**config.mk**
```make
export PLATFORM = ihp-sg13g2
export DESIGN_NAME = data_mem_lsu
export DESIGN_NICKNAME = d
export VERILOG_FILES = /design/src/rtl/lsu_pkg.sv /design/src/rtl/lsu_load_align.sv /design/src/rtl/data_mem_lsu.sv
export SDC_FILE = /design/constraint.sdc
export NUM_CORES = 1
export LEC_CHECK = 0
export BUFFER_PORTS_ARGS = -buffer_cell sg13g2_buf_2
export CELL_PAD_IN_SITES_DETAIL_PLACEMENT = 0
export CELL_PAD_IN_SITES_GLOBAL_PLACEMENT = 2
export CORE_MARGIN = 22
export CORE_UTILIZATION = 25
export CTS_BUF_LIST = sg13g2_buf_4 sg13g2_buf_8
export CTS_CLUSTER_DIAMETER = 120
export DETAILED_ROUTE_END_ITERATION = 6
export PLACE_DENSITY_LB_ADDON = 0.1
export SLEW_MARGIN = 20
export SYNTH_ARGS = -nofsm -noshare
export SYNTH_HDL_FRONTEND = slang
export SYNTH_HIERARCHICAL = 1
export SYNTH_SLANG_ARGS = --single-unit
```
**constraint.sdc**
```tcl
create_clock -name clk -period 2.28 [get_ports clk]
set_input_delay 0.228 -clock clk [delete_from_list [all_inputs] [get_ports clk]]
set_output_delay 0.228 -clock clk [all_outputs]
set_load 0.02 [all_outputs]
```
**src/rtl/lsu_pkg.sv**
```systemverilog
// lsu_pkg: shared types and helpers for the data-memory load/store unit.
// Holds the access-size encoding, the LSU FSM state type, the RAM byte
// count and the byte-enable helper used when a store is accepted.
package lsu_pkg;

  localparam int RAM_BYTES = 4;

  typedef enum logic [1:0] {
    SZ_B = 2'd0,
    SZ_H = 2'd1,
    SZ_W = 2'd2,
    SZ_X = 2'd3
  } size_e;

  typedef enum logic [1:0] {
    IDLE    = 2'd0,
    ACCESS  = 2'd1,
    CAPTURE = 2'd2,
    RSP     = 2'd3
  } state_e;

  // Byte lanes touched by an access of the given size at byte offset off.
  function automatic logic [RAM_BYTES-1:0] byte_en_for(size_e size, logic [1:0] off);
    logic [RAM_BYTES-1:0] be;
    case (size)
      SZ_B:    be = 4'b0001 << off;
      SZ_H:    be = 4'b0011 << off;
      SZ_W:    be = 4'b1111;
      default: be = 4'b0000;
    endcase
    return be;
  endfunction

endpackage

```
**src/rtl/lsu_load_align.sv**
```systemverilog
// lsu_load_align: combinational load data alignment and extension.
// Ports:
//   dout          raw 32-bit RAM word
//   off           byte offset of the access within the word
//   size          access size (byte / half / word)
//   load_unsigned zero-extend when 1, sign-extend when 0
//   data          aligned, extended result
module lsu_load_align
  import lsu_pkg::*;
(
  input  logic [31:0] dout,
  input  logic [1:0]  off,
  input  size_e       size,
  input  logic        load_unsigned,
  output logic [31:0] data
);

  logic [31:0] shifted;

  always_comb begin
    shifted = dout >> {off, 3'b000};
    case (size)
      SZ_B:    data = {{24{shifted[7] & ~load_unsigned}}, shifted[7:0]};
      SZ_H:    data = {{16{shifted[15] & ~load_unsigned}}, shifted[15:0]};
      SZ_W:    data = shifted;
      default: data = 32'h0;
    endcase
  end

endmodule

```
**src/rtl/data_mem_lsu.sv**
```systemverilog
// data_mem_lsu: RV32 load/store unit driving one port of a byte-enabled,
// 1-cycle registered-read data RAM.
// Ports:
//   clk, reset                          clock, synchronous active-high reset
//   req_valid/req_ready                 request handshake (ready only when idle)
//   req_we/req_size/req_unsigned        access kind
//   req_addr/req_wdata                  byte address and LSB-justified store data
//   rsp_valid/rsp_ready                 response handshake
//   rsp_rdata/rsp_err                   extended load data, error flag
//   ram_addr/ram_din/ram_we/ram_byte_en RAM port drive
//   ram_dout                            RAM read data, valid one cycle after ram_addr
module data_mem_lsu
  import lsu_pkg::*;
#(
  parameter int RAM_WIDTH = 32,
  parameter int RAM_DEPTH = 512,
  parameter int RAM_AW    = $clog2(RAM_DEPTH-1)
) (
  input  logic                 clk,
  input  logic                 reset,
  input  logic                 req_valid,
  output logic                 req_ready,
  input  logic                 req_we,
  input  logic [1:0]           req_size,
  input  logic                 req_unsigned,
  input  logic [31:0]          req_addr,
  input  logic [31:0]          req_wdata,
  output logic                 rsp_valid,
  input  logic                 rsp_ready,
  output logic [31:0]          rsp_rdata,
  output logic                 rsp_err,
  output logic [RAM_AW-1:0]    ram_addr,
  output logic [RAM_WIDTH-1:0] ram_din,
  output logic                 ram_we,
  output logic [RAM_BYTES-1:0] ram_byte_en,
  input  logic [RAM_WIDTH-1:0] ram_dout
);

  state_e      state, next_state;
  size_e       size_q;
  logic        unsigned_q;
  logic [1:0]  off_q;
  logic        we_q;
  logic        misaligned;
  logic        out_of_range;
  logic        acc_err;
  logic        accept;
  logic [31:0] store_din;
  logic [31:0] load_data;

  assign req_ready = (state == IDLE);
  assign rsp_valid = (state == RSP);
  assign accept    = req_valid && req_ready;

  // Size 11 is folded into the misaligned term so all rejects share one path.
  always_comb begin
    misaligned = 1'b0;
    case (req_size)
      2'b01:   misaligned = req_addr[0];
      2'b10:   misaligned = |req_addr[1:0];
      2'b11:   misaligned = 1'b1;
      default: misaligned = 1'b0;
    endcase
    out_of_range = {2'b00, req_addr[31:2]} >= 32'(RAM_DEPTH);
    acc_err      = misaligned || out_of_range;
  end

  // Store data is replicated across lanes; byte enables pick the live lane.
  always_comb begin
    case (size_e'(req_size))
      SZ_B:    store_din = {4{req_wdata[7:0]}};
      SZ_H:    store_din = {2{req_wdata[15:0]}};
      default: store_din = req_wdata;
    endcase
  end

  lsu_load_align u_align (
    .dout          (ram_dout),
    .off           (off_q),
    .size          (size_q),
    .load_unsigned (unsigned_q),
    .data          (load_data)
  );

  always_ff @(posedge clk) begin
    if (reset) state <= IDLE;
    else       state <= next_state;
  end

  always_comb begin
    next_state = state;
    case (state)
      IDLE:    if (req_valid) next_state = acc_err ? RSP : ACCESS;
      ACCESS:  next_state = we_q ? RSP : CAPTURE;
      CAPTURE: next_state = RSP;
      RSP:     if (rsp_ready) next_state = IDLE;
      default: next_state = IDLE;
    endcase
  end

  // ram_we is set only on a clean accepted store, so it is high for exactly
  // the ACCESS cycle; a reset landing on that cycle cannot recall the write.
  always_ff @(posedge clk) begin
    if (reset) begin
      size_q      <= SZ_B;
      unsigned_q  <= 1'b0;
      off_q       <= 2'b00;
      we_q        <= 1'b0;
      rsp_err     <= 1'b0;
      rsp_rdata   <= 32'h0;
      ram_we      <= 1'b0;
      ram_byte_en <= '0;
      ram_addr    <= '0;
      ram_din     <= '0;
    end else begin
      ram_we <= 1'b0;
      if (accept) begin
        size_q     <= size_e'(req_size);
        unsigned_q <= req_unsigned;
        off_q      <= req_addr[1:0];
        we_q       <= req_we;
        rsp_rdata  <= 32'h0;
        if (acc_err) begin
          rsp_err <= 1'b1;
        end else begin
          ram_addr    <= req_addr[RAM_AW+1:2];
          ram_din     <= store_din;
          ram_we      <= req_we;
          ram_byte_en <= req_we ? byte_en_for(size_e'(req_size), req_addr[1:0]) : '0;
        end
      end
      if (state == CAPTURE) rsp_rdata <= load_data;
      if (state == RSP && rsp_ready) rsp_err <= 1'b0;
    end
  end

endmodule
```
==> summary.md, run 1 <==
| Metric | Value |
|---|---|
| Initial drt markers | 209 |
| Critical Path Source Type | flop |
| #FFs+latches synth | between 80 and 90 |
| Htree depth | 4 |
| Setup TNS Final | 0 ns |
| Initial antenna violation count | 0 |
| Antenna Nets Post-Route | 0 |
| CTS root buf | buf_8 |
| TritonRoute pass-1 iters | 4 |
| XOR/XNOR Fraction of Synth Area | 0.003181 |
| Worst Hold Slack | 0.1324 ns |
| Vias in the first global route | about 5.3k |
| Critical path capture point type | flop |
| Clk Latency, worst-skew pair | 0.23 ns |
| Reg2reg start | state[1] |
| Gr ovfl total | 0 |
| R2R Setup Slk | about 0.57 ns |
| RSZ-0062 raised after global routing | false |
| Area Overhead vs Synth | 29.26% |
| Synth Instances | 574 |
| Clock-pin slew on the worst setup and hold paths | roughly 0.03 ns |
| Largest family of logic cells by synthesized area | simple AND/OR/NAND/NOR gates |
| First-pass GRT wire length | about 39,000 um |
| Simple-Gate Fraction of Synth Area | 0.2465 |
| Post-CTS Hold Buffers | 0 |
| CP Max Fanout | 8 |
| # rows | 50 |
| Post-synth top area cell | dfrbpq_1 |
| Commonest non-fill, non-tap cell in the layout | buf_2 |
| Count of cell types in the netlist | 34 |
| Metal3 WL | about 11,000 um |
| CORE AREA | approximately 0.036 mm2 |
| DR vias/cell | around 5.4 |
| Max Cap Viol | 0 |
| Final hold viol count | 0 |
| Syn_area_per_cell | about 16 um2 |
| # Taps | 0 |
| Via count | between 4k and 5k |
| Clock tree buffer depth | 2 |
| Ys Warns | 4 |
| Starting Density | 0.2535 |
| Routed Metal2 length | between 10,000 and 15,000 um |
| Die height | between 200 and 250 um |
| Fmax | between 0.5 and 0.6 GHz |
| IO Pins | about 190 |
| Worst-Margin Slew | ~0.39 ns |
| Clock skew | ~0.0035 ns |
| Min Clock Period, post-route | between 1.5 and 2 ns |
| Area occupied by multi-input gates | about 0.0043 mm2 |
| Pwr/cell area | 305.7 mW/mm2 |
| Gr usage total | 0.06455 |
| Seq/Total Area, Yosys | 0.4669 |
| Worst hold endpoint | ram_din[31] |
| Post-CTS sizing | 0 |
| WL/cell | 30.13 um |
| Most frequent cells in the layout | buf_2, nand2_1, dfrbpq_1, tiehi, a21oi_1 |
| Worst hold start | reset |
| Hold path cells | 2 |
| Compound-Gate Fraction of Synth Area | 0.1397 |
| Worst hold path class | primary input to flop |
| Crit path DAT | roughly 1.8 ns |
| Top cell by count, worst path | buf_1 |
| Worst VDD drop | about 4.4 mV |
| Fin nets | 980 |
| Post-synthesis mux area share | 0.08170 |
| RePlAce Congestion | ~0.55 |
| Violated checks | max-fanout violations |
| Final WL | 26,610 um |
| Largest stage delay on the critical path | roughly 0.34 ns |
| CP required | 2.39 ns |
| Largest net degree at the start of global routing | 17 |
| R2R Path End | ram_din[14] |
| Metal4 wire length | roughly 260 um |
| Die area | 0.05527 mm2 |
| Fill cells | roughly 2.5k |
| Final Cycle Share | 0.7489 |
| Outcome | finished with violations |
| Die X-Extent | between 200 and 250 um |
| Sink Count | 87 |
| DP HPWL | ~22,000 um |
| CTS tree | built |
| Yosys top cell area share | 0.4669 |
| Worst Reg-to-Reg Cells | 8 |
| Top FF cell, synth | dfrbpq_1 |
| CP Class | flop to flop |
| Rel. slew slack | 0.8455 |
| CTS buffer count | 17 |
| Fin cells | 883 |
| Setup violations, final | 0 |
| Crit-path cells | nor2_2 -> nand2_1 -> buf_1 -> or4_1 -> buf_2 -> buf_1 -> nor2_1 -> nor3_2 |
| Slew Limit Fails | 0 |
| Top cells by area, synth | dfrbpq_1, nand2_1, mux2_1 |
| Register area | 0.004262 mm2 |
| Placed Cells | roughly 860 |
| Layout cell share with drive strength beyond 1 | 0.2661 |
| Post-CTS Setup Inserts | 0 |
| Antenna fix cells | 0 |
| Worst path slowest cell | or4_1 |
| Drt drc | 0 |
| PortBufs | between 150 and 200 |
| P_leak | 1540 nW |
| Max-fanout violation count | 1 |
| Synth Cell Area | a little over 0.009 mm2 |
[registers in the layout, indices dropped and copies added (netlist names)]
| register | cells |
|---|---|
| we_q | 1 |
| rsp_err | 1 |
| ram_din | 32 |
| size_q | 2 |
| ram_we | 1 |
| rsp_rdata | 32 |
| off_q | 2 |
| ram_byte_en | 4 |
| ram_addr | 9 |
| state | 2 |
| unsigned_q | 1 |
[cells by family after synthesis]
logic type | count (synthesis)
xor gates and xnor gates | 2
muxes | 41
buffers and inverters | 55
DFF | 87
other | 1
and+or+nand+nor | 260
AOI/OAI and AO/OA | 128
[final cells by class]
cell class,count,area share
Multi-Input combinational cell,431,0.3644
Clock buffer,17,0.03398
Clock inverter,9,0.004152
Tie cell,87,0.05351
Sequential cell,87,0.3612
Inverter,6,0.002768
Timing Repair Buffer,246,0.1799
[cells in the mapped netlist, types with 2 or more instances]
| library cell | number |
|---|---|
| inv_1 | 6 |
| nor4_2 | 2 |
| o21ai_1 | 16 |
| nor2_2 | 12 |
| nor3_1 | 5 |
| nor2_1 | 28 |
| dfrbpq_1 | 87 |
| a221oi_1 | 3 |
| nor2b_1 | 11 |
| nand3b_1 | 2 |
| a21oi_2 | 2 |
| mux2_1 | 40 |
| and2_1 | 3 |
| nand3_1 | 34 |
| nor3_2 | 15 |
| nand2_1 | 132 |
| nor4_1 | 3 |
| buf_8 | 4 |
| buf_4 | 8 |
| a21oi_1 | 74 |
| a22oi_1 | 18 |
| buf_1 | 31 |
| nand4_1 | 2 |
| buf_2 | 5 |
| nand2b_1 | 7 |
| a21o_1 | 15 |
| or2_1 | 2 |
[report_power, final]
part           internal (mW)  switching, mW
Sequential              2.13         0.0209
Clock                  0.555          0.433
Combinational          0.191          0.271
[critical path, delay by kind of cell, from the launching register on]
kind / cells / cell delay, ns
DFF: 1 / 0.22
and+or+nand+nor: 5 / 0.83
buffers and inverters: 3 / 0.52
[per-layer routing]
layer | vias up | GRT usage | part of all wire
Metal1 | 2559 | - | -
Metal2 | 2177 | 0.1659 | 0.56
Metal3 | 51 | 0.09934 | 0.43
Metal4 | 0 | 0.0003992 | 0.0097
Metal5 | - | 0 | 0
[through the flow]
stage,area (um2),setup WS (ns),util,power [mW]
after floorplan,9752,1.089,-,2.449
after global placement,11350,0.4657,0.3151,2.641
after detailed placement,11350,0.4650,0.3151,2.644
after CTS,11800,0.5170,0.3276,3.655
after global routing,11800,0.3268,0.3276,3.760
final,11800,0.5726,0.3276,3.607
[how the worst max path moves through the flow]
stage	slack, ns	start	depth (start not counted)	endpoint
CTS	0.52	state[1]	8	ram_din[13]
finish	0.57	state[1]	8	ram_din[14]
global route	0.33	state[1]	8	ram_addr[4]
global placement	0.47	req_addr[20]	9	ram_addr[1]
detailed placement	0.47	req_addr[20]	9	ram_addr[8]
floorplan	1.09	req_addr[20]	7	ram_din[11]
Note: power is estimated with default switching activity, not from simulation.
==> run 2, diff against run 1 <==
==> constraint.sdc (replaced) <==
create_clock -name clk -period 1.45 [get_ports clk]
set_input_delay 0.145 -clock clk [delete_from_list [all_inputs] [get_ports clk]]
set_output_delay 0.145 -clock clk [all_outputs]
set_load 0.02 [all_outputs]
==> run 2 against run 1 <==
  * The run still ends with max-fanout violations unresolved
  * Combinational power rose by 62%
  * Wire length increased by 2.0%
  * Via count decreased by 1.0%
==> summary.md, run 2 (synthesis gave the netlist of run 1 again) <==
| Metric | Value |
|---|---|
| Outcome | finished with violations |
| Violated checks | max-fanout violations |
| CP required | ~1.6 ns |
| DR vias/cell | about 5.3 |
| TritonRoute pass-1 iters | 4 |
| Min Clock Period, post-route | between 1 and 1.5 ns |
| Fin nets | 990 |
| DP HPWL | 22,940 um |
| Htree depth | 4 |
| Clock skew | ~0.010 ns |
| Comb power frac | 0.132 |
| Worst hold path class | primary input to flop |
| Final instance area | 0.01199 mm2 |
| First-pass GRT wire length | 39,160 um |
| Clock share of power | 0.269 |
| Max-fanout violation count | 1 |
| Starting Density | 0.2535 |
| Largest net degree at the start of global routing | 17 |
| Fmax | slightly below 0.8 GHz |
| Drt drc | 0 |
| Initial antenna violation count | 0 |
| GR Util Metal3 | 0.1000 |
| Top cell by count, worst path | buf_2 |
| # Taps | 0 |
| Global route hottest layer | Metal2 |
| Sw Ratio | 0.1974 |
| RSZ-0062 raised after global routing | false |
| Largest regs | ram_din (32), rsp_rdata (32), ram_addr (9) |
| Final Cycle Share | 0.8775 |
| Fill cells | roughly 2.5k |
| PortBufs | between 150 and 200 |
| Pwr/cell area | around 470 mW/mm2 |
| Gr ovfl total | 0 |
| Antenna fix cells | 0 |
| Vias in the first global route | 5,132 |
| Crit-path cells | buf_2 -> buf_2 -> buf_2 -> mux2_1 -> nand2_1 -> a22oi_1 -> nand2_1 -> a21oi_1 |
| Post-CTS Setup Inserts | 0 |
| Final hold viol count | 0 |
| CP Class | flop to flop |
| Worst path slowest cell | dfrbpq_1 |
| Die X-Extent | between 200 and 250 um |
| Layout cell share with drive strength beyond 1 | 0.2844 |
| Pint | between 4 and 5 mW |
| Worst path bufs/invs | 3 |
| Metal2 Usage GRT | 0.1669 |
| # rows | 50 |
| Rel. slew slack | 0.8480 |
| Die height | 235.1 um |
| Commonest non-fill, non-tap cell in the layout | buf_2 |
| CTS root buf | buf_8 |
| WL/cell | approximately 30 um |
| Placed Cells | a little under 900 |
| Clk Latency, worst-skew pair | ~0.24 ns |
| GR Metal4 Demand/Resource | 0 |
| CTS buffer count | 17 |
| RePlAce Congestion | around 0.55 |
| Pre-CTS setup slack | -0.01218 ns |
| Gr usage total | 0.06488 |
| Clock tree buffer depth | 2 |
| Most frequent cells in the layout | buf_2, nand2_1, dfrbpq_1, tiehi, a21oi_1 |
| Sink Count | 87 |
| CORE AREA | 0.03602 mm2 |
| Largest stage delay on the critical path | around 0.24 ns |
| Antenna Nets Post-Route | 0 |
| Post-CTS Hold Buffers | 0 |
| Area occupied by multi-input gates | roughly 0.0043 mm2 |
| Worst VDD drop | about 6.8 mV |
| Initial drt markers | 200 |
| CTS tree | built |
| Slew Limit Fails | 0 |
| Setup ws final | 0.1776 ns |
| Final WL | roughly 27,000 um |
| Crit path DAT | around 1.4 ns |
| Die area | roughly 0.055 mm2 |
| Via count | between 4k and 5k |
| Clock-pin slew on the worst setup and hold paths | roughly 0.030 ns |
| Switching pwr | around 1.1 mW |
| Critical path capture point type | flop |
| Register area | 0.004262 mm2 |
| P_leak | 1538 nW |
| Max Cap Viol | 0 |
| CP delay by family, top | buffers and inverters |
| IO Pins | ~190 |
| Worst Hold Slack | around 0.08 ns |
| Critical Path Source Type | flop |
| Placed instance area | between 0.01 and 0.015 mm2 |
| Setup violations, final | 0 |
| Area Overhead vs Synth | 31.35% |
| Flop pwr share | 0.599 |
| CP Max Fanout | 8 |
| Fin cells | approximately 890 |
| Worst-Margin Slew | 0.3812 ns |
==> run 2: changes by cell type in the layout (fill, tap and decap cells not counted), sizes merged <==
cell  before  now
buf      263  273
==> run 2: path summary, 6_finish.rpt <==
path / start / end / slack (ns) / depth (start not counted)
worst max-delay path: off_q[1] / rsp_rdata[5] / 0.18 / 8
worst min-delay path: req_addr[9] / ram_addr[7] / 0.08 / 3
worst min register to register: ram_din[3] / ram_din[3] / 0.30 / 2
worst max register to register: off_q[1] / rsp_rdata[5] / 0.18 / 8
==> run 2: final cells by class <==
cell class,count,share of cell area
clock buffer,17,0.03344
clock inverter,9,0.004086
inverter,6,0.002724
multi-input combinational,431,0.3590
sequential,87,0.3555
tie,87,0.05266
timing repair buffer,256,0.1926
==> run 2: through the flow <==
stage	util	TNS (ns)	power (mW)
5_1_grt	0.3329	0	5.908
3_5_place_dp	0.3203	-0.01764	4.179
4_1_cts	0.3327	0	5.737
2_1_floorplan	-	0	3.851
3_3_place_gp	0.3203	0	4.176
6_report	0.3329	0	5.664
==> run 2: repair_timing <==
item,4_1_cts,5_1_grt
resized for setup,0,2
endpoints found under the setup margin,0,23
hold endpoints to repair,0,0
==> run 2: power groups by stage <==
stage               clock network, mW  logic, mW  registers, mW
floorplan                           0      0.398           3.45
global placement                    0      0.751           3.42
detailed placement                  0      0.754           3.42
CTS                              1.59      0.756           3.39
global route                     1.68      0.831           3.40
finish                           1.53      0.747           3.39
==> run 2: worst register-to-register path, stage delays in order, from the launching register on <==
cell	delay (ns)
dfrbpq_1	0.24
buf_2	0.15
buf_2	0.17
buf_2	0.14
mux2_1	0.12
nand2_1	0.06
a22oi_1	0.11
nand2_1	0.08
a21oi_1	0.07
==> run 2: routing by layer <==
metal / wire [um] / share of wire
Metal2: 15430 / 0.57
Metal4: 88 / 0.0032
Metal5: 0 / 0
Metal3: 11620 / 0.43
==> run 3, diff against run 2 <==
--- a/config.mk
+++ b/config.mk
@@ -10,10 +10,10 @@
 export CELL_PAD_IN_SITES_GLOBAL_PLACEMENT = 2
 export CORE_MARGIN = 22
 export CORE_UTILIZATION = 25
-export CTS_BUF_LIST = sg13g2_buf_4 sg13g2_buf_8
+export CTS_BUF_LIST = sg13g2_buf_4 sg13g2_buf_8 sg13g2_buf_16
 export CTS_CLUSTER_DIAMETER = 120
 export DETAILED_ROUTE_END_ITERATION = 6
-export PLACE_DENSITY_LB_ADDON = 0.1
+export PLACE_DENSITY = 0.77
 export SLEW_MARGIN = 20
 export SYNTH_ARGS = -nofsm -noshare
 export SYNTH_HDL_FRONTEND = slang
==> run 3 against run 2 <==
  * The run still ends with max-fanout violations unresolved
  * Global-route usage fell by 0.14 points
  * Register-to-register slack got worse by 0.02 ns
  * Via count rose by 0.27%
  * Cell count rose by 1.1%
  * Critical path depth fell by 1
  * Setup slack got worse by 0.015 ns
  * Critical endpoint is now rsp_rdata[2]
  * Largest cell class unchanged
  * Largest power group unchanged
  * Highest routed layer is now Metal5
==> summary.md, run 3 (synthesis gave the netlist of run 1 again) <==
| Metric | Value |
|---|---|
| Outcome | finished with violations |
| Violated checks | max-fanout violations |
| Critical path capture point type | flop |
| Routed Metal2 length | 13,970 um |
| Htree depth | 4 |
| # Taps | 0 |
| Die height | approximately 240 um |
| Die area | about 0.055 mm2 |
| Gr usage total | 0.06348 |
| Clock skew | between 0.003 and 0.004 ns |
| Initial drt markers | around 190 |
| Vias in the first global route | around 5.2k |
| R2R Path End | rsp_rdata[2] |
| Fill cells | 2,451 |
| CTS buffer count | 17 |
| Min Clock Period, post-route | 1.288 ns |
| Worst Reg-to-Reg Cells | 7 |
| DP HPWL | between 20,000 and 25,000 um |
| Worst hold path class | primary input to flop |
| Power Total | 6.623 mW |
| Clk Latency, worst-skew pair | 0.30 ns |
| Initial antenna violation count | 0 |
| RePlAce Congestion | around 0.57 |
| Slew Limit Fails | 0 |
| TritonRoute pass-1 iters | 4 |
| PortBufs | between 150 and 200 |
| Final hold viol count | 0 |
| Starting Density | 0.2535 |
| Worst VDD drop | 6.515 mV |
| CP Class | flop to flop |
| Fmax | 0.7766 GHz |
| Largest regs | ram_din (32), rsp_rdata (32), ram_addr (9) |
| Antenna Nets Post-Route | 0 |
| WL/cell | a little under 30 um |
| Setup violations, final | 0 |
| Worst hold start | req_addr[7] |
| Max Cap Viol | 0 |
| Gr ovfl total | 0 |
| DR vias/cell | about 5.3 |
| CTS root buf | buf_8 |
| IO Pins | 185 |
| Commonest non-fill, non-tap cell in the layout | buf_2 |
| Worst-Margin Slew | slightly above 0.4 ns |
| Via count | roughly 4.8k |
| Drt drc | 0 |
| Max-fanout violation count | 1 |
| First-pass GRT wire length | 38,250 um |
| Antenna fix cells | 0 |
| Metal3 WL | 11,980 um |
| Hold path cells | 3 |
| Final Cycle Share | 0.8881 |
| Rel. slew slack | 0.8377 |
| P_leak | 1518 nW |
| Placed instance area | about 0.012 mm2 |
| CP Max Fanout | 8 |
| Layout cell share with drive strength beyond 1 | 0.2780 |
| Fin nets | 1,000 |
| Pwr/cell area | between 500 and 600 mW/mm2 |
| Die X-Extent | about 240 um |
| Area occupied by multi-input gates | around 0.0043 mm2 |
| Setup TNS Final | 0 ns |
| Register area | about 0.0043 mm2 |
| Clock tree buffer depth | 2 |
| Clock-pin slew on the worst setup and hold paths | 0.03 ns |
| Final instance area | about 0.012 mm2 |
| Reg2reg start | off_q[1] |
| Worst hold endpoint | ram_addr[5] |
| CORE AREA | between 0.03 and 0.04 mm2 |
| Critical Path Source Type | flop |
| Metal4 wire length | approximately 210 um |
| # rows | 50 |
| Largest net degree at the start of global routing | 17 |
| CTS tree | built |
| Most frequent cells in the layout | buf_2, nand2_1, dfrbpq_1, tiehi, a21oi_1 |
| CP required | around 1.6 ns |
| R2R Setup Slk | roughly 0.16 ns |
| Area Overhead vs Synth | 36.69% |
| Crit path DAT | about 1.5 ns |
| Final WL | around 26,000 um |
| Sink Count | slightly below 90 |
==> run 3: stage by stage <==
stage	std cells	setup slack, ns	utilization	hold WS, ns
2_1_floorplan	660	0.3282	-	0.2313
3_3_place_gp	868	0.04430	0.3196	0.2824
3_5_place_dp	868	0.03392	0.3196	0.2868
4_1_cts	902	0.09510	0.3454	0.01104
5_1_grt	903	-0.003570	0.3464	0.01246
6_report	903	0.1623	0.3464	0.02219
==> run 3: worst max-delay path, stage by stage (launching register included) <==
cell and delay, ns:
dfrbpq_1 0.25, buf_1 0.24, buf_1 0.21, mux2_1 0.16, nand2_1 0.06, a22oi_1 0.08, nand2_1 0.08, a21oi_1 0.08
==> run 3: layout make-up <==
type,count,share of cell area
multi-input cells,431,0.3455
clock inverters,9,0.003926
tie cells,87,0.05060
inverters,6,0.002617
flip-flops and latches,87,0.3416
repair buffers,266,0.1957
clock buffers,17,0.06006
==> run 3: where the power goes <==
group,total (mW),switching (mW),internal (mW)
Combinational,0.750,0.423,0.327
Sequential,3.39,0.0349,3.36
Clock,2.48,0.808,1.67
Total,6.62,1.27,5.36
==> run 3: how the worst max path moves through the flow <==
stage / slack (ns) / startpoint / depth (start not counted) / to
after floorplan: 0.33 / state[1] / 7 / ram_din[11]
after global placement: 0.04 / req_addr[20] / 9 / ram_din[20]
after detailed placement: 0.03 / req_addr[20] / 9 / ram_din[14]
after CTS: 0.1 / state[1] / 7 / rsp_rdata[25]
after global routing: -0.004 / off_q[1] / 7 / rsp_rdata[2]
final: 0.16 / off_q[1] / 7 / rsp_rdata[2]
==> run 3: repair_timing <==
item	4_1_cts	5_1_grt
hold buffers	8	0
gates resized for setup	0	3
hold endpoints to repair	9	0
setup buffers	0	1
endpoints found under the setup margin	0	23
==> run 3: metal layers <==
layer	vias up	global-route usage	part of all wire
Metal5	-	0	0.00019
Metal4	2	0	0.0080
Metal3	32	0.1039	0.46
Metal2	2122	0.1556	0.53
Metal1	2595	-	-
